This run uses the ASAP7 PDK with modified .lib files. The gates' delay, capacitance and power values were changed, so the results differ from those of the original ASAP7. The other PDK files (.lef, .gds, wire RC) are unchanged.

### src/rtl/sap_control_sequencer.sv
// T-state control sequencer for the 8-bit bus CPU: fetch T1-T3, execute T4-T7.
// Ports: clk, clr (async active-low), run/step, opcode, cout -> bus strobes, carry_flag, halted, tstate.
module sap_control_sequencer #(
  parameter int OPW = 4,
  parameter logic [OPW-1:0] OP_LDA = 'h0,
  parameter logic [OPW-1:0] OP_ADD = 'h1,
  parameter logic [OPW-1:0] OP_JMP = 'h3,
  parameter logic [OPW-1:0] OP_JC  = 'h4,
  parameter logic [OPW-1:0] OP_OUT = 'he,
  parameter logic [OPW-1:0] OP_HLT = 'hf
) (
  input  logic           clk,
  input  logic           clr,
  input  logic           run,
  input  logic           step,
  input  logic [OPW-1:0] opcode,
  input  logic           cout,
  output logic           cp,
  output logic           ep,
  output logic           pl,
  output logic           lm,
  output logic           ce,
  output logic           li,
  output logic           ei,
  output logic           la,
  output logic           lb,
  output logic           ev,
  output logic           ea,
  output logic           lo,
  output logic           carry_flag,
  output logic           halted,
  output logic [2:0]     tstate
);

  typedef enum logic [2:0] {
    T1 = 3'd0,
    T2 = 3'd1,
    T3 = 3'd2,
    T4 = 3'd3,
    T5 = 3'd4,
    T6 = 3'd5,
    T7 = 3'd6
  } tst_t;

  typedef struct packed {
    logic cp, ep, pl, lm, ce, li, ei;
    logic la, lb, ev, ea, lo;
  } ctrl_t;

  tst_t  st;
  ctrl_t dec;
  logic  adv;
  logic  gate;

  assign adv  = (run | step) & ~halted;
  // Strobes are qualified by adv so each load fires once per T-state,
  // and by clr so nothing drives the bus while reset is held.
  assign gate = adv & clr;

  always_ff @(posedge clk or negedge clr) begin
    if (!clr) begin
      st         <= T1;
      carry_flag <= 1'b0;
      halted     <= 1'b0;
    end else if (adv) begin
      unique case (st)
        T1: st <= T2;
        T2: st <= T3;
        T3: st <= T4;
        T4: begin
          if (opcode == OP_LDA || opcode == OP_ADD) begin
            st <= T5;
          end else if (opcode == OP_HLT) begin
            halted <= 1'b1;
          end else begin
            st <= T1;
          end
        end
        T5: st <= (opcode == OP_ADD) ? T6 : T1;
        T6: begin
          carry_flag <= cout;
          st         <= T7;
        end
        T7: st <= T1;
        default: st <= T1;
      endcase
    end
  end

  always_comb begin
    dec = '0;
    unique case (st)
      T1: begin
        dec.ep = 1'b1;
        dec.lm = 1'b1;
      end
      T2: dec.cp = 1'b1;
      T3: begin
        dec.ce = 1'b1;
        dec.li = 1'b1;
      end
      T4: begin
        if (opcode == OP_LDA || opcode == OP_ADD) begin
          dec.ei = 1'b1;
          dec.lm = 1'b1;
        end else if (opcode == OP_OUT) begin
          dec.ea = 1'b1;
          dec.lo = 1'b1;
        end else if (opcode == OP_JMP ||
                     (opcode == OP_JC && carry_flag)) begin
          dec.ei = 1'b1;
          dec.pl = 1'b1;
        end
      end
      T5: begin
        dec.ce = 1'b1;
        if (opcode == OP_ADD) dec.lb = 1'b1;
        else                  dec.la = 1'b1;
      end
      T6: dec.ev = 1'b1;
      T7: begin
        dec.ea = 1'b1;
        dec.la = 1'b1;
      end
      default: dec = '0;
    endcase
  end

  assign cp = dec.cp & gate;
  assign ep = dec.ep & gate;
  assign pl = dec.pl & gate;
  assign lm = dec.lm & gate;
  assign ce = dec.ce & gate;
  assign li = dec.li & gate;
  assign ei = dec.ei & gate;
  assign la = dec.la & gate;
  assign lb = dec.lb & gate;
  assign ev = dec.ev & gate;
  assign ea = dec.ea & gate;
  assign lo = dec.lo & gate;

  assign tstate = st;

endmodule

### config.mk
export PLATFORM = asap7
export DESIGN_NAME = sap_control_sequencer
export DESIGN_NICKNAME = d
export VERILOG_FILES = /design/src/rtl/sap_control_sequencer.sv
export SDC_FILE = /design/constraint.sdc
export NUM_CORES = 1
export LEC_CHECK = 0
export BC_NLDM_LIB_FILES = /design/modified/asap7sc7p5t_AO_RVT_FF_nldm_211120.lib /design/modified/asap7sc7p5t_INVBUF_RVT_FF_nldm_220122.lib /design/modified/asap7sc7p5t_OA_RVT_FF_nldm_211120.lib /design/modified/asap7sc7p5t_SIMPLE_RVT_FF_nldm_211120.lib /design/modified/asap7sc7p5t_SEQ_RVT_FF_nldm_220123.lib
export BUFFER_PORTS_ARGS = -buffer_cell BUFx4_ASAP7_75t_R
export CORE_MARGIN = 1
export CORE_UTILIZATION = 45
export CORNER = BC
export CTS_BUF_LIST = BUFx4_ASAP7_75t_R
export CTS_CLUSTER_SIZE = 24
export DETAILED_ROUTE_END_ITERATION = 16
export GPL_TIMING_DRIVEN = 1
export PLACE_DENSITY = 0.76
export SETUP_SLACK_MARGIN = 5.0
export SLEW_MARGIN = 20
export SYNTH_ARGS = -nofsm -noshare
export SYNTH_HDL_FRONTEND = slang
export SYNTH_SLANG_ARGS = --single-unit
### constraint.sdc
# times in ps, capacitances in fF
create_clock -name clk -period 167 [get_ports clk]
set_clock_uncertainty 10 [all_clocks]
set_input_delay 25.05 -clock clk [delete_from_list [all_inputs] [get_ports clk]]
set_output_delay 25.05 -clock clk [all_outputs]
set_load 2 [all_outputs]
### asap7_excerpts/config.mk
# From asap7/config.mk (excerpt)
# The design's config.mk overrides what is set with ?=.
export DONT_USE_CELLS          = *x1p*_ASAP7* *xp*_ASAP7*
export DONT_USE_CELLS          += SDF* ICG*
export IO_PLACER_H             ?= M4
export IO_PLACER_V             ?= M5
export MIN_ROUTING_LAYER       ?= M2
export MIN_CLK_ROUTING_LAYER   ?= M4
export MAX_ROUTING_LAYER       ?= M7
### asap7_excerpts/tech.lef
# From asap7/lef/asap7_tech_1x_201209.lef (excerpt)
LAYER M1
  TYPE ROUTING ;
  DIRECTION VERTICAL ;
  PITCH 0.036 ;
  WIDTH 0.018 ;
END M1
LAYER M2
  TYPE ROUTING ;
  DIRECTION HORIZONTAL ;
  WIDTH 0.018 ;
  PITCH 0.045 0.036 ;
END M2
LAYER M3
  TYPE ROUTING ;
  DIRECTION VERTICAL ;
  PITCH 0.036 ;
  WIDTH 0.018 ;
END M3
LAYER M4
  TYPE ROUTING ;
  DIRECTION HORIZONTAL ;
  PITCH 0.048 ;
  WIDTH 0.024 ;
END M4
LAYER M5
  TYPE ROUTING ;
  DIRECTION VERTICAL ;
  PITCH 0.048 ;
  WIDTH 0.024 ;
END M5
LAYER M6
  TYPE ROUTING ;
  DIRECTION HORIZONTAL ;
  PITCH 0.064 ;
  WIDTH 0.032 ;
END M6
LAYER M7
  TYPE ROUTING ;
  DIRECTION VERTICAL ;
  PITCH 0.064 ;
  WIDTH 0.032 ;
  TYPE ROUTING ;
  DIRECTION VERTICAL ;
END M7
# From asap7/lef/asap7sc7p5t_28_R_1x_220121a.lef (excerpt)
SITE asap7sc7p5t
  CLASS CORE ;
  SIZE 0.054 BY 0.270 ;
END asap7sc7p5t
### asap7_excerpts/setRC.tcl
# From asap7/setRC.tcl (excerpt)
# Resistance in kohm and capacitance in fF, per um of wire. Final timing uses extracted values instead.
set_layer_rc -layer M2 -resistance 4.62311E-02 -capacitance 1.84542E-01
set_layer_rc -layer M3 -resistance 3.63251E-02 -capacitance 1.53955E-01
set_layer_rc -layer M4 -resistance 2.03083E-02 -capacitance 1.89434E-01
set_layer_rc -layer M5 -resistance 1.93005E-02 -capacitance 1.71593E-01
set_layer_rc -layer M6 -resistance 1.18619E-02 -capacitance 1.76146E-01
set_layer_rc -layer M7 -resistance 1.25311E-02 -capacitance 1.47030E-01
set_wire_rc -signal -resistance 3.23151E-02 -capacitance 1.73323E-01
set_wire_rc -clock -resistance 5.13971E-02 -capacitance 1.44549E-01
### asap7_excerpts/modified/cells.lib
/* modified .lib (not the original values) */
/* An excerpt, not the whole library; the values are the modified ones that the flow read. Cells:
   for some kinds of gate, the type with the most instances after synthesis of run 1. Some cells of
   the worst setup path after synthesis of run 1 are included. Delay tables are given for some arcs
   of that path, cut to the rows and columns near its slews and loads. Where several tables fit an
   arc's edges, the slowest sets its delay; tables that set no delay on this path are left out.
   Further tables are examples, with their first few index points only. All files have the units and
   conditions of the first. Everything else is left out. */
/* /design/modified/asap7sc7p5t_AO_RVT_FF_nldm_211120.lib (modified) */
library (asap7sc7p5t_AO_RVT_FF_nldm_211120) {
  delay_model : table_lookup;
  capacitive_load_unit (1,ff);
  leakage_power_unit : "1pW";
  time_unit : "1ps";
  voltage_unit : "1V";
  nom_voltage : 0.77;
  lu_table_template (delay_template_7x7_x1) {
    variable_1 : input_net_transition;
    variable_2 : total_output_net_capacitance;
  }
  cell (AOI211x1_ASAP7_75t_R) {
    area : 0.17496;
    leakage_power () {
      value : 59.783;
    }
    pin (Y) {
      direction : output;
      function : "(!A1 * !B * !C) + (!A2 * !B * !C)";
      max_capacitance : 46.08;
      timing () {
        related_pin : "B";
        timing_sense : negative_unate;
        timing_type : combinational;
        when : "(!A1 * A2 * !C)";
        cell_rise (delay_template_7x7_x1) {
          index_1 ("10, 20");
          index_2 ("0.72, 1.44, 2.88");
          values ( \
            "7.44449, 9.44101, 13.3627", \
            "8.77432, 11.0183, 15.0257" \
          );
        }
      }
    }
    pin (A1) {
      direction : input;
      capacitance : 0.989032;
    }
    pin (A2) {
      direction : input;
      capacitance : 1.07676;
    }
    pin (B) {
      direction : input;
      capacitance : 1.05308;
    }
    pin (C) {
      direction : input;
      capacitance : 1.14445;
    }
  }
}
/* /design/modified/asap7sc7p5t_INVBUF_RVT_FF_nldm_220122.lib (modified) */
library (asap7sc7p5t_INVBUF_RVT_FF_nldm_211120) {
  lu_table_template (delay_template_7x7_x1) {
    variable_1 : input_net_transition;
    variable_2 : total_output_net_capacitance;
  }
  cell (BUFx4f_ASAP7_75t_R) {
    area : 0.11664;
    leakage_power () {
      value : 233.102;
    }
    pin (Y) {
      direction : output;
      function : "A";
      max_capacitance : 184.32;
    }
    pin (A) {
      direction : input;
      capacitance : 1.04635;
    }
  }
  cell (BUFx6f_ASAP7_75t_R) {
    area : 0.1458;
    pin (Y) {
      direction : output;
      function : "A";
      max_capacitance : 184.32;
      timing () {
        related_pin : "A";
        timing_sense : positive_unate;
        timing_type : combinational;
        cell_rise (delay_template_7x7_x1) {
          index_1 ("5, 10, 20");
          index_2 ("5.76, 11.52");
          values ( \
            "16.613, 20.4024", \
            "18.6344, 22.3909", \
            "21.9301, 25.7029" \
          );
        }
      }
    }
    pin (A) {
      direction : input;
      capacitance : 1.27983;
    }
  }
  cell (INVx1_ASAP7_75t_R) {
    area : 0.04374;
    leakage_power () {
      value : 42.4011;
    }
    pin (Y) {
      direction : output;
      function : "!A";
      max_capacitance : 46.08;
    }
    pin (A) {
      direction : input;
      capacitance : 0.629019;
    }
  }
  cell (INVx3_ASAP7_75t_R) {
    area : 0.0729;
    pin (Y) {
      direction : output;
      function : "!A";
      max_capacitance : 92.16;
      timing () {
        related_pin : "A";
        timing_sense : negative_unate;
        timing_type : combinational;
        cell_fall (delay_template_7x7_x1) {
          index_1 ("10, 20, 40");
          index_2 ("1.44, 2.88, 5.76");
          values ( \
            "4.88319, 6.47355, 8.99894", \
            "6.05869, 8.23703, 11.5694", \
            "7.5174, 10.3766, 14.8628" \
          );
        }
      }
    }
    pin (A) {
      direction : input;
      capacitance : 1.80269;
    }
  }
}
/* /design/modified/asap7sc7p5t_OA_RVT_FF_nldm_211120.lib (modified) */
library (asap7sc7p5t_OA_RVT_FF_nldm_211120) {
  lu_table_template (delay_template_7x7_x1) {
    variable_1 : input_net_transition;
    variable_2 : total_output_net_capacitance;
  }
  power_lut_template (power_template_7x7_x1) {
    variable_1 : input_transition_time;
    variable_2 : total_output_net_capacitance;
  }
  cell (OA211x2_ASAP7_75t_R) {
    area : 0.11664;
    pin (Y) {
      direction : output;
      function : "(A1 * B * C) + (A2 * B * C)";
      max_capacitance : 92.16;
      timing () {
        related_pin : "C";
        timing_sense : positive_unate;
        timing_type : combinational;
        when : "(A1 * !A2 * B)";
        cell_rise (delay_template_7x7_x1) {
          index_1 ("20, 40");
          index_2 ("1.44, 2.88, 5.76");
          values ( \
            "18.0821, 20.4035, 24.2653", \
            "19.7901, 22.1598, 26.0731" \
          );
        }
      }
    }
    pin (A1) {
      direction : input;
      capacitance : 0.606106;
    }
    pin (A2) {
      direction : input;
      capacitance : 0.638869;
    }
    pin (B) {
      direction : input;
      capacitance : 0.489459;
    }
    pin (C) {
      direction : input;
      capacitance : 0.500932;
    }
  }
  cell (OA21x2_ASAP7_75t_R) {
    area : 0.10206;
    leakage_power () {
      value : 156.279;
    }
    pin (Y) {
      direction : output;
      function : "(A1 * B) + (A2 * B)";
      max_capacitance : 92.16;
      internal_power () {
        related_pin : "B";
        when : "(!A1 * A2)";
        rise_power (power_template_7x7_x1) {
          index_1 ("5, 10");
          index_2 ("1.44, 2.88, 5.76");
          values ( \
            "0.174669, 0.182752, 0.19176", \
            "0.169923, 0.17747, 0.186956" \
          );
        }
      }
    }
    pin (A1) {
      direction : input;
      capacitance : 0.69256;
    }
    pin (A2) {
      direction : input;
      capacitance : 0.726309;
    }
    pin (B) {
      direction : input;
      capacitance : 0.71268;
    }
  }
}
/* /design/modified/asap7sc7p5t_SIMPLE_RVT_FF_nldm_211120.lib (modified) */
library (asap7sc7p5t_SIMPLE_RVT_FF_nldm_250407) {
  lu_table_template (delay_template_7x7) {
    variable_1 : input_net_transition;
    variable_2 : total_output_net_capacitance;
  }
  power_lut_template (power_template_7x7) {
    variable_1 : input_transition_time;
    variable_2 : total_output_net_capacitance;
  }
  cell (AND3x1_ASAP7_75t_R) {
    area : 0.08748;
    cell_leakage_power : 52.2307;
    leakage_power () {
      value : 52.2307;
    }
    pin (Y) {
      direction : output;
      function : "(A * B * C)";
      max_capacitance : 46.08;
      timing () {
        related_pin : "A";
        timing_sense : positive_unate;
        timing_type : combinational;
        cell_rise (delay_template_7x7) {
          index_1 ("5, 10, 20");
          index_2 ("0.72, 1.44");
          values ( \
            "11.5448, 13.4211", \
            "12.4651, 14.331", \
            "14.2896, 16.1652" \
          );
        }
      }
      internal_power () {
        related_pin : "C";
        rise_power (power_template_7x7) {
          index_1 ("5, 10");
          index_2 ("0.72, 1.44, 2.88");
          values ( \
            "0.293321, 0.301287, 0.310899", \
            "0.284672, 0.292552, 0.302194" \
          );
        }
      }
    }
    pin (A) {
      direction : input;
      capacitance : 0.666388;
    }
    pin (B) {
      direction : input;
      capacitance : 0.624696;
    }
    pin (C) {
      direction : input;
      capacitance : 0.658325;
    }
  }
  cell (NAND2x1_ASAP7_75t_R) {
    area : 0.08748;
    cell_leakage_power : 100.771;
    leakage_power () {
      value : 100.771;
    }
    pin (Y) {
      direction : output;
      function : "(!A) + (!B)";
      max_capacitance : 46.08;
      timing () {
        related_pin : "A";
        timing_sense : negative_unate;
        timing_type : combinational;
        cell_rise (delay_template_7x7) {
          index_1 ("5, 10");
          index_2 ("0.72, 1.44, 2.88");
          values ( \
            "8.37534, 10.5378, 14.7412", \
            "10.1455, 12.3209, 16.5529" \
          );
        }
      }
    }
    pin (A) {
      direction : input;
      capacitance : 1.41346;
    }
    pin (B) {
      direction : input;
      capacitance : 1.41552;
    }
  }
  cell (NOR2x1_ASAP7_75t_R) {
    area : 0.08748;
    cell_leakage_power : 49.5427;
    leakage_power () {
      value : 49.5427;
    }
    pin (Y) {
      direction : output;
      function : "(!A * !B)";
      max_capacitance : 46.08;
      timing () {
        related_pin : "A";
        timing_sense : negative_unate;
        timing_type : combinational;
        cell_rise (delay_template_7x7) {
          index_1 ("5, 10");
          index_2 ("0.72, 1.44");
          values ( \
            "8.71783, 11.145", \
            "10.2837, 12.7884" \
          );
        }
      }
    }
    pin (A) {
      direction : input;
      capacitance : 1.44896;
    }
    pin (B) {
      direction : input;
      capacitance : 1.46857;
    }
  }
  cell (OR4x1_ASAP7_75t_R) {
    area : 0.10206;
    cell_leakage_power : 99.0206;
    leakage_power () {
      value : 99.0206;
    }
    pin (Y) {
      direction : output;
      function : "(A) + (B) + (C) + (D)";
      max_capacitance : 46.08;
    }
    pin (A) {
      direction : input;
      capacitance : 0.801455;
    }
    pin (B) {
      direction : input;
      capacitance : 0.748647;
    }
    pin (C) {
      direction : input;
      capacitance : 0.747047;
    }
    pin (D) {
      direction : input;
      capacitance : 0.76914;
    }
  }
  cell (OR5x1_ASAP7_75t_R) {
    area : 0.11664;
    pin (Y) {
      direction : output;
      function : "(A) + (B) + (C) + (D) + (E)";
      max_capacitance : 46.08;
      timing () {
        related_pin : "E";
        timing_sense : positive_unate;
        timing_type : combinational;
        cell_fall (delay_template_7x7) {
          index_1 ("5, 10");
          index_2 ("1.44, 2.88");
          values ( \
            "33.9897, 39.0383", \
            "34.8009, 39.8601" \
          );
        }
      }
    }
    pin (A) {
      direction : input;
      capacitance : 0.692155;
    }
    pin (B) {
      direction : input;
      capacitance : 0.637423;
    }
    pin (C) {
      direction : input;
      capacitance : 0.634978;
    }
    pin (D) {
      direction : input;
      capacitance : 0.635474;
    }
    pin (E) {
      direction : input;
      capacitance : 0.685212;
    }
  }
  cell (TIEHIx1_ASAP7_75t_R) {
    area : 0.04374;
    cell_leakage_power : 1.34051;
    leakage_power () {
      value : 1.34051;
    }
    pin (H) {
      direction : output;
      function : "1";
    }
  }
}
/* /design/modified/asap7sc7p5t_SEQ_RVT_FF_nldm_220123.lib (modified) */
library (asap7sc7p5t_SEQ_RVT_FF_nldm_220123) {
  lu_table_template (delay_template_7x7) {
    variable_1 : input_net_transition;
    variable_2 : total_output_net_capacitance;
  }
  power_lut_template (passive_power_template_7x1) {
    variable_1 : input_transition_time;
  }
  cell (DFFASRHQNx1_ASAP7_75t_R) {
    area : 0.37908;
    leakage_power () {
      value : 196.391;
    }
    pin (QN) {
      direction : output;
      function : "IQN";
      max_capacitance : 46.08;
      timing () {
        related_pin : "CLK";
        timing_sense : non_unate;
        timing_type : rising_edge;
        cell_rise (delay_template_7x7) {
          index_1 ("5, 10, 20");
          index_2 ("1.44, 2.88, 5.76");
          values ( \
            "37.2377, 42.601, 51.5047", \
            "38.6409, 44.0067, 52.9086", \
            "41.1325, 46.4978, 55.4025" \
          );
        }
      }
    }
    pin (CLK) {
      direction : input;
      capacitance : 0.573593;
      internal_power () {
        when : "(!D * !RESETN * !SETN * !QN)";
        rise_power (passive_power_template_7x1) {
          index_1 ("5, 10, 20");
          values ( \
            "0.311085, 0.306584, 0.302224" \
          );
        }
      }
    }
    pin (D) {
      direction : input;
      capacitance : 0.710709;
    }
    pin (RESETN) {
      direction : input;
      capacitance : 0.915316;
    }
    pin (SETN) {
      direction : input;
      capacitance : 1.32748;
    }
    ff (IQN,IQNN) {
      clear : "!SETN";
      clocked_on : "CLK";
      next_state : "!D";
      preset : "!RESETN";
    }
  }
}
The following results are with the modified .lib, not the original.
# Use of the excerpt's cells after synthesis of run 1
# synth_cell_usage
lib_cell	n	total_area_um2
AND3x1	8	0.700
OA21x2	6	0.612
INVx1	6	0.262
DFFASRHQNx1	5	1.895
BUFx4f	4	0.467
AOI211x1	3	0.525
OA211x2	3	0.350
OR4x1	2	0.204
NOR2x1	2	0.175
BUFx6f	1	0.146
OR5x1	1	0.117
NAND2x1	1	0.087
INVx3	1	0.073
TIEHIx1	1	0.044
other types (12)	23	2.245
all cells	67	7.902

# Slew, load and delay along the worst setup path after synthesis of run 1
# OpenSTA, ideal clock, no wires.
# synth_launch
path_type	register to output
launch_clock_arrival_ps	0.0
# synth_path_arcs
lib_cell	pins	edge_in_out	in_slew_ps	fanout	load_cap_fF	cell_delay_ps
DFFASRHQNx1	CLK->QN	rise->rise	0.0	3	2.67	40.4
OA211x2	C->Y	rise->rise	24.1	1	1.28	18.2
BUFx6f	A->Y	rise->rise	8.0	10	7.30	18.8
INVx3	A->Y	rise->fall	13.8	1	0.69	4.4
OR5x1	E->Y	fall->fall	4.8	2	2.39	37.3
AOI211x1	B->Y	fall->rise	19.9	1	2.00	12.6
# synth_capture
arrival_time_ps	131.6
required_ps	132.0
path_slack_ps	0.3

The following results are with the modified .lib, not the original.
==> run metrics, run 1 <==
outcome finished with violations; failing checks negative setup slack; Main synth FF type DFFASRHQNx1; vias in the first global route 940; min setup slack post-route -47.6 ps; total CTS buffers 3; Tmin final roughly 210 ps; Worst Max-Slew Pin Slew roughly 47 ps; first-pass GRT wire length slightly above 400 um; Vias approximately 870; WL M4 25 um; Worst VDD drop 0.0123 V; DRT Pass-1 Iters 3; worst skew pair latency about 45 ps; Max Cap Viol 0; CTS max path bufs 2; fin util 0.908; kind of critical path reg2out; startpoint types flip-flop; drc violations 0; die extent in y 6.19 um; share of layout cells above drive strength 1 0.675; H-Tree Level Count 1; core footprint 16.8 um^2; wire length on M3 between 100 and 150 um; die width 6.19 um; post-synth top area share 0.240; Final setup viols 17; Hold Violations, Final 0; cells taking the most area after synthesis DFFASRHQNx1 24%, AND3x1 8.9%, OA21x2 7.7%, AOI211x1 6.6%, BUFx4f 5.9%; Post-synth ARST share 1.00; Synth area leader DFFASRHQNx1; drt initial violations 18; Synth Instances 67; IO Port Bufs 25; Initial Utilization 0.469; # nets final 136; Syn Area/Cell approximately 0.12 um^2; sequential share of the synthesized area 0.240; Tot Pwr 0.535 mW; placed cell areas between 10 and 15 um^2; M2 wire length roughly 78 um; row cnt 15; synthesized cell area about 8 um^2; grt ovf 0; critical path arrival ~180 ps; fin crit share 1.29; post-synth cell types 26; setup tns final -497 ps; Final Instance Area between 15 and 20 um^2; CTS tree built; Root Buffer BUFx4; ANT cells 0; drt wl/cell 1.63 um; Area Growth Syn to Fin 93.6%; I/O pins 26; RSZ-0062 raised after global routing yes; flops & latches, synth 5; P_leak approximately 14 nW; R2R depth 6; global-route total usage across every layer 0.0891; crit end category output port; Slew Limit Fails 0; DP Worst Slack -10.8 ps; GPL Wtd Cong roughly 0.49; drt via density around 5.6; clock-pin slew on the worst setup and hold paths 12 ps; Worst Hold Class in2async; Max FO, Critical Path 3; synth warn 1; routed wire length about 260 um; Max Clock Freq 4660 MHz; Crit path required time 132 ps; hpwl dp around 170 um; Antenna Nets Post-Route 0; die footprint between 30 and 40 um^2; Slew HR 0.855; clk sinks 5; Power per Cell Area around 35,000 nW/um^2; largest net degree at the start of global routing 9
## registers in the layout (all words and copies together), names as in the netlist
register and cells:
halted 1, tstate 3, carry_flag 1
## placed cells by master (no fill, tap or decap), types with 4 or more instances in the layout
master / instances
BUFx4: 12
BUFx6f: 23
OA21x2: 6
INVx2: 4
DFFASRHQNx1: 5
INVx1: 4
TIEHIx1: 5
AND3x1: 8
BUFx3: 22
## cell type report
| class | instances | area [um^2] |
|---|---|---|
| Clock buffer | 4 | 0.408 |
| Fill cell | 62 | 1.55 |
| Inverter | 9 | 0.481 |
| Multi-Input combinational cell | 46 | 4.94 |
| Sequential cell | 5 | 1.90 |
| Tap cell | 30 | 0.875 |
| Tie cell | 5 | 0.219 |
| Timing Repair Buffer | 57 | 6.47 |
## routing by layer
layer	part of all wire	up-vias	track usage
M1	-	351	-
M2	0.31	449	0.150
M3	0.55	53	0.214
M4	0.098	14	0.0410
M5	0.043	0	0.0228
M6	0	0	0
M7	0	-	0
## critical path: stages, from the launching register on
cell,delay [ps]
DFFASRHQNx1,40
OA211x2,23
INVx3,5
OR5x1,37
AOI211x1,11
BUFx4f,19
## Yosys cell counts, types with 2 or more instances
library cell,instances
NOR2x1,2
DFFASRHQNx1,5
INVx1,6
OA211x2,3
OA21x2,6
AO21x1,3
OR4x1,2
AND2x2,4
AOI211x1,3
AND4x1,3
INVx2,2
OR3x1,2
BUFx4f,4
AND3x1,8
AND4x2,3
## metrics by stage
stage               hold slack (ps)  instances
floorplan                    -0.501         71
global placement               39.7        142
detailed placement             39.7        142
CTS                            6.89        155
global route                   6.93        156
finish                         6.23        156
## path summary, 6_finish.rpt
check                            from    endpoint  slack, ps
setup / recovery               halted          ei        -48
max in group asynchronous         clr  carry_flag        129
min in group clk                 cout  carry_flag          9
hold / removal                    clr      halted          6
setup reg to reg            tstate[1]  carry_flag        -19
hold reg to reg            carry_flag  carry_flag         43
## cells by family after synthesis
family	synth area share
AOI/OAI and AO/OA	0.251
buffers and inverters	0.144
other	0.00554
DFF	0.240
and+or+nand+nor	0.360
## timing repair
item | CTS | global route
pin swaps | 10 | 6
gates resized for setup | 39 | 3
hold endpoints to repair | 6 | 0
setup endpoints to repair | 18 | 19
hold buffers | 2 | 0
setup buffers | 7 | 2
## power breakdown
group	total, mW	switching [mW]	internal [mW]
logic	0.372	0.182	0.191
clock network	0.0603	0.0214	0.0389
registers	0.102	0.0338	0.0685
(Power assumes the default switching activity.)
==> inputs of run 2 (changes only) <==
Settings changed: CORE_UTILIZATION 45 to 35, PLACE_DENSITY 0.76 to default, RECOVER_POWER from default to 100, SKIP_CTS_REPAIR_TIMING from default to 1.
The following results are with the modified .lib, not the original.
==> run metrics, run 2 (synthesized netlist as in run 1, its figures left out) <==
drt initial violations 3 (-15); clock-pin slew on the worst setup and hold paths 11 ps (about the same); Root Buffer BUFx4; Max Clock Freq 4740 MHz (+1.6%); row cnt 17 (+2); drt wl/cell 1.31 um (-20%); placed cell areas 12.7 um^2 (-1.4%); Power per Cell Area 34,000 nW/um^2 (-2.8%); Tmin final 211 ps (-3.46 ps); most frequent cells in the layout 19 x BUFx6f, 19 x BUFx3, 13 x BUFx4, 8 x AND3x1, 6 x OA21x2; DRT Pass-1 Iters 2 (-1); largest net degree at the start of global routing 13 (+4); grt ovf 0 (unchanged); IO Port Bufs 25 (unchanged); drt via density 5.24 (-5.7%); Final Instance Area 14.9 um^2 (-2.8%); Min-Delay Endpoint carry_flag; Largest register FFs 3 (unchanged); die width 6.75 um (+9.1%); r2r startpoint tstate[1]; CTS max path bufs 2 (unchanged); core footprint 21.6 um^2 (+28%); RSZ-0062 raised after global routing yes; first-pass GRT wire length 326 um (-20%); failing checks negative setup slack; Vias 818 (-5.7%); Crit path required time 132 ps (about the same); Area Growth Syn to Fin 88.2%; Max Cap Viol 0 (unchanged); Worst Max-Slew Pin Slew 45.2 ps (-1.37 ps); R2R setup slack -14 ps (+5 ps); # nets final 132 (-2.9%); fin util 0.690 (-0.219); hold path cells 3; Slew HR 0.859 (+0.00429); CTS tree built; Hold Violations, Final 0 (unchanged); setup tns final -446 ps (+50.3 ps); ANT cells 0 (unchanged); drc violations 0 (unchanged); GPL Wtd Cong 0.487 (-1.3%); kind of critical path reg2out; routed wire length 205 um (-20%); total CTS buffers 3 (unchanged); fin crit share 1.26 (-0.0207); Hold WS 9.05 ps (+2.82 ps); R2R Path End carry_flag; worst skew pair latency 44 ps (about the same); Initial Utilization 0.366 (-0.103); share of layout cells above drive strength 1 0.672 (-0.00247); I/O pins 26 (unchanged); die footprint 45.6 um^2 (+19%); outcome finished with violations; die extent in y 6.75 um (+9.1%); Slew Limit Fails 0 (unchanged); Worst Hold Class in2reg; hold path start cout; H-Tree Level Count 1 (unchanged); min setup slack post-route -44.1 ps (+3.46 ps); critical path arrival 176 ps (-3 ps); global-route total usage across every layer 0.0581 (-0.0310); clk sinks 5 (unchanged); R2R depth 6 (unchanged); Antenna Nets Post-Route 0 (unchanged); P_leak 13.3 nW (-6.2%); crit end category output port; Final setup viols 15 (-2); startpoint types flip-flop; vias in the first global route 772 (-18%); DP Worst Slack -8.84 ps (+1.98 ps); Worst VDD drop 0.00926 V (-25%); Max FO, Critical Path 3 (unchanged); hpwl dp 165 um (-5.0%)
run 2: how the worst max path moves through the flow:
stage	cells past startpoint	slack [ps]	to	startpoint
floorplan	5	0.9	ei	halted
global placement	6	-9	ei	run
detailed placement	6	-9	ei	run
CTS	5	-48	ei	halted
global route	5	-49	ei	halted
finish	5	-44	ei	halted
run 2: critical path, cell delays in order, from the launching register on:
cell and delay (ps):
DFFASRHQNx1 38, OA211x2 22, INVx3 5, OR5x1 38, AOI211x1 10, BUFx4f 18
run 2: routing by layer:
layer	GRT usage	vias up	routed length (um)
M1	-	343	-
M2	0.119	417	73
M3	0.114	41	98
M4	0.0308	17	22
M5	0.0217	0	10
M6	0	0	0
M7	0	-	0
run 2: cell type report:
cell class / instances / area, um^2
fillers: 124 / 6.69
repair buffers: 53 / 5.88
clock buffers: 4 / 0.408
tie cells: 5 / 0.219
well taps: 34 / 0.991
multi-input cells: 46 / 5.00
inverters: 9 / 0.481
flip-flops and latches: 5 / 1.90
run 2: power by group:
part | internal [mW] | switching (mW) | total (mW) | leakage [nW]
combinational | 0.174 | 0.175 | 0.349 | 12.3
sequential | 0.0685 | 0.0289 | 0.0974 | 0.610
clock | 0.0389 | 0.0201 | 0.0590 | 0.408
run 2: metrics by stage:
stage                     power, mW  cells
after floorplan               0.275     71
after global placement        0.375    142
after detailed placement      0.376    142
after CTS                     0.436    146
after global routing          0.525    156
final                         0.506    156
==> inputs of run 3 (changes only) <==
Settings changed: CORE_UTILIZATION 35 to 45, PLACE_DENSITY from default to 0.78.
Clock period 167 ps to 190 ps, I/O delays scaled along.
The following results are with the modified .lib, not the original.
==> run metrics, run 3 (synthesized netlist as in run 1, its figures left out) <==
grt ovf 0 (unchanged); Slew Limit Fails 0 (unchanged); worst skew pair latency 44 ps (about the same); die extent in y 6.19 um (-8.3%); DRT Pass-1 Iters 2 (unchanged); RSZ-0062 raised after global routing yes; hold path cells 3 (unchanged); clock-pin slew on the worst setup and hold paths 11 ps (about the same); drc violations 0 (unchanged); share of layout cells above drive strength 1 0.617 (-0.0547); outcome finished with violations; fin crit share 1.16; startpoint types flip-flop; wire length on M3 109 um (+11%); Largest register FFs 3 (unchanged); IO Port Bufs 25 (unchanged); row cnt 15 (-2); drt wl/cell 1.50 um (+14%); largest net degree at the start of global routing 10 (-3); hpwl dp 164 um (-1.1%); GPL Wtd Cong 0.495 (+1.7%); die width 6.19 um (-8.3%); CTS tree built; clk sinks 5 (unchanged); busiest grt layer M3; most frequent cells in the layout 19 x BUFx4, 18 x BUFx3, 8 x AND3x1, 7 x BUFx6f; Worst Max-Slew Pin Slew 47.7 ps (+2.52 ps); # nets final 125 (-5.3%); kind of critical path reg2out; setup tns final -246 ps (+201 ps); Slew HR 0.851 (-0.00787); Power per Cell Area 30,600 nW/um^2 (-10%); DP Worst Slack 3.13 ps (+12.0 ps); M4 Track Usage GR 0.0433 (+0.0125); vias in the first global route 746 (-3.4%); M2 wire length 71 um (-2.7%); I/O pins 26 (unchanged); H-Tree Level Count 1 (unchanged); Max FO, Critical Path 5 (+2); R2R depth 6 (unchanged); die footprint 38.3 um^2 (-16%); Final setup viols 12 (-3); Crit path required time 152 ps (+20 ps); first-pass GRT wire length 310 um (-4.9%); global-route total usage across every layer 0.0679 (+0.00972); Initial Utilization 0.469 (+0.103); routing usage on M2 0.127 (+0.00754); ANT cells 0 (unchanged); Tmin final between 200 and 250 ps; Vias 822 (+0.49%); critical path arrival 181 ps (+5 ps); WL M4 23 um (+4.5%); crit end category output port; drt initial violations 11 (+8); grt M3 use 0.133 (+0.0194); min setup slack post-route -29.5 ps (+14.7 ps); core footprint 16.8 um^2 (-22%); Max Cap Viol 0 (unchanged); Area Growth Syn to Fin 70.7%; Final Instance Area 13.5 um^2 (-9.3%); Root Buffer BUFx4; Worst VDD drop 0.0103 V (+11%); Seq. cell area 1.90 um^2 (unchanged); total CTS buffers 3 (unchanged); failing checks negative setup slack; Antenna Nets Post-Route 0 (unchanged); drt via density 5.67 (+8.1%); Hold Violations, Final 0 (unchanged); placed cell areas 11.8 um^2 (-7.6%); Worst Hold Class in2reg; FILL cells 94 (-24%); Max Clock Freq 4560 MHz; multi-input logic area 4.94 um^2 (-1.2%); fin util 0.801 (+0.111); P_leak 11.2 nW (-16%); routed wire length 217 um (+5.9%); CTS max path bufs 2 (unchanged); most common cell after layout, fill and taps aside BUFx4
run 3: cell types whose count changed in the layout (fill, tap and decap cells not counted), sizes merged:
cell,delta
BUF,-7
run 3: path summary, 6_finish.rpt:
path / slack, ps / startpoint / end
setup reg to reg: 4 / tstate[1] / carry_flag
setup / recovery: -29 / halted / ei
min in group asynchronous: 13 / clr / tstate[2]
max in group asynchronous: 147 / clr / carry_flag
hold reg to reg: 40 / carry_flag / carry_flag
hold / removal: 12 / cout / carry_flag
run 3: worst max-delay path, stage by stage, from the launching register on:
cell,delay (ps)
DFFASRHQNx1,39
OA211x2,24
INVx3,5
OR5x1,38
AOI211x1,11
BUFx4f,19
run 3: area by class of cell:
cell class / instances / area share
tap: 30 / 0.0649
inverter: 9 / 0.0335
clock buffer: 4 / 0.0303
tie: 5 / 0.0162
sequential: 5 / 0.141
multi-input combinational: 46 / 0.366
timing repair buffer: 46 / 0.348
run 3: power by group:
group | switching, mW | total, mW | internal [mW]
registers | 0.0280 | 0.0882 | 0.0602
logic | 0.142 | 0.272 | 0.131
clock network | 0.0175 | 0.0517 | 0.0342
run 3: routing by layer:
metal | vias up | share of wire
M1 | 329 | -
M2 | 426 | 0.33
M4 | 14 | 0.11
M3 | 53 | 0.50
M5 | 0 | 0.060
M7 | - | 0
M6 | 0 | 0
run 3: stage by stage:
step | hold WS, ps | power [mW] | cells
floorplan | 2.95 | 0.242 | 71
global placement | 40.9 | 0.309 | 131
detailed placement | 41.2 | 0.313 | 131
CTS | -5.57 | 0.366 | 135
global route | 11.2 | 0.427 | 145
finish | 12.3 | 0.412 | 145
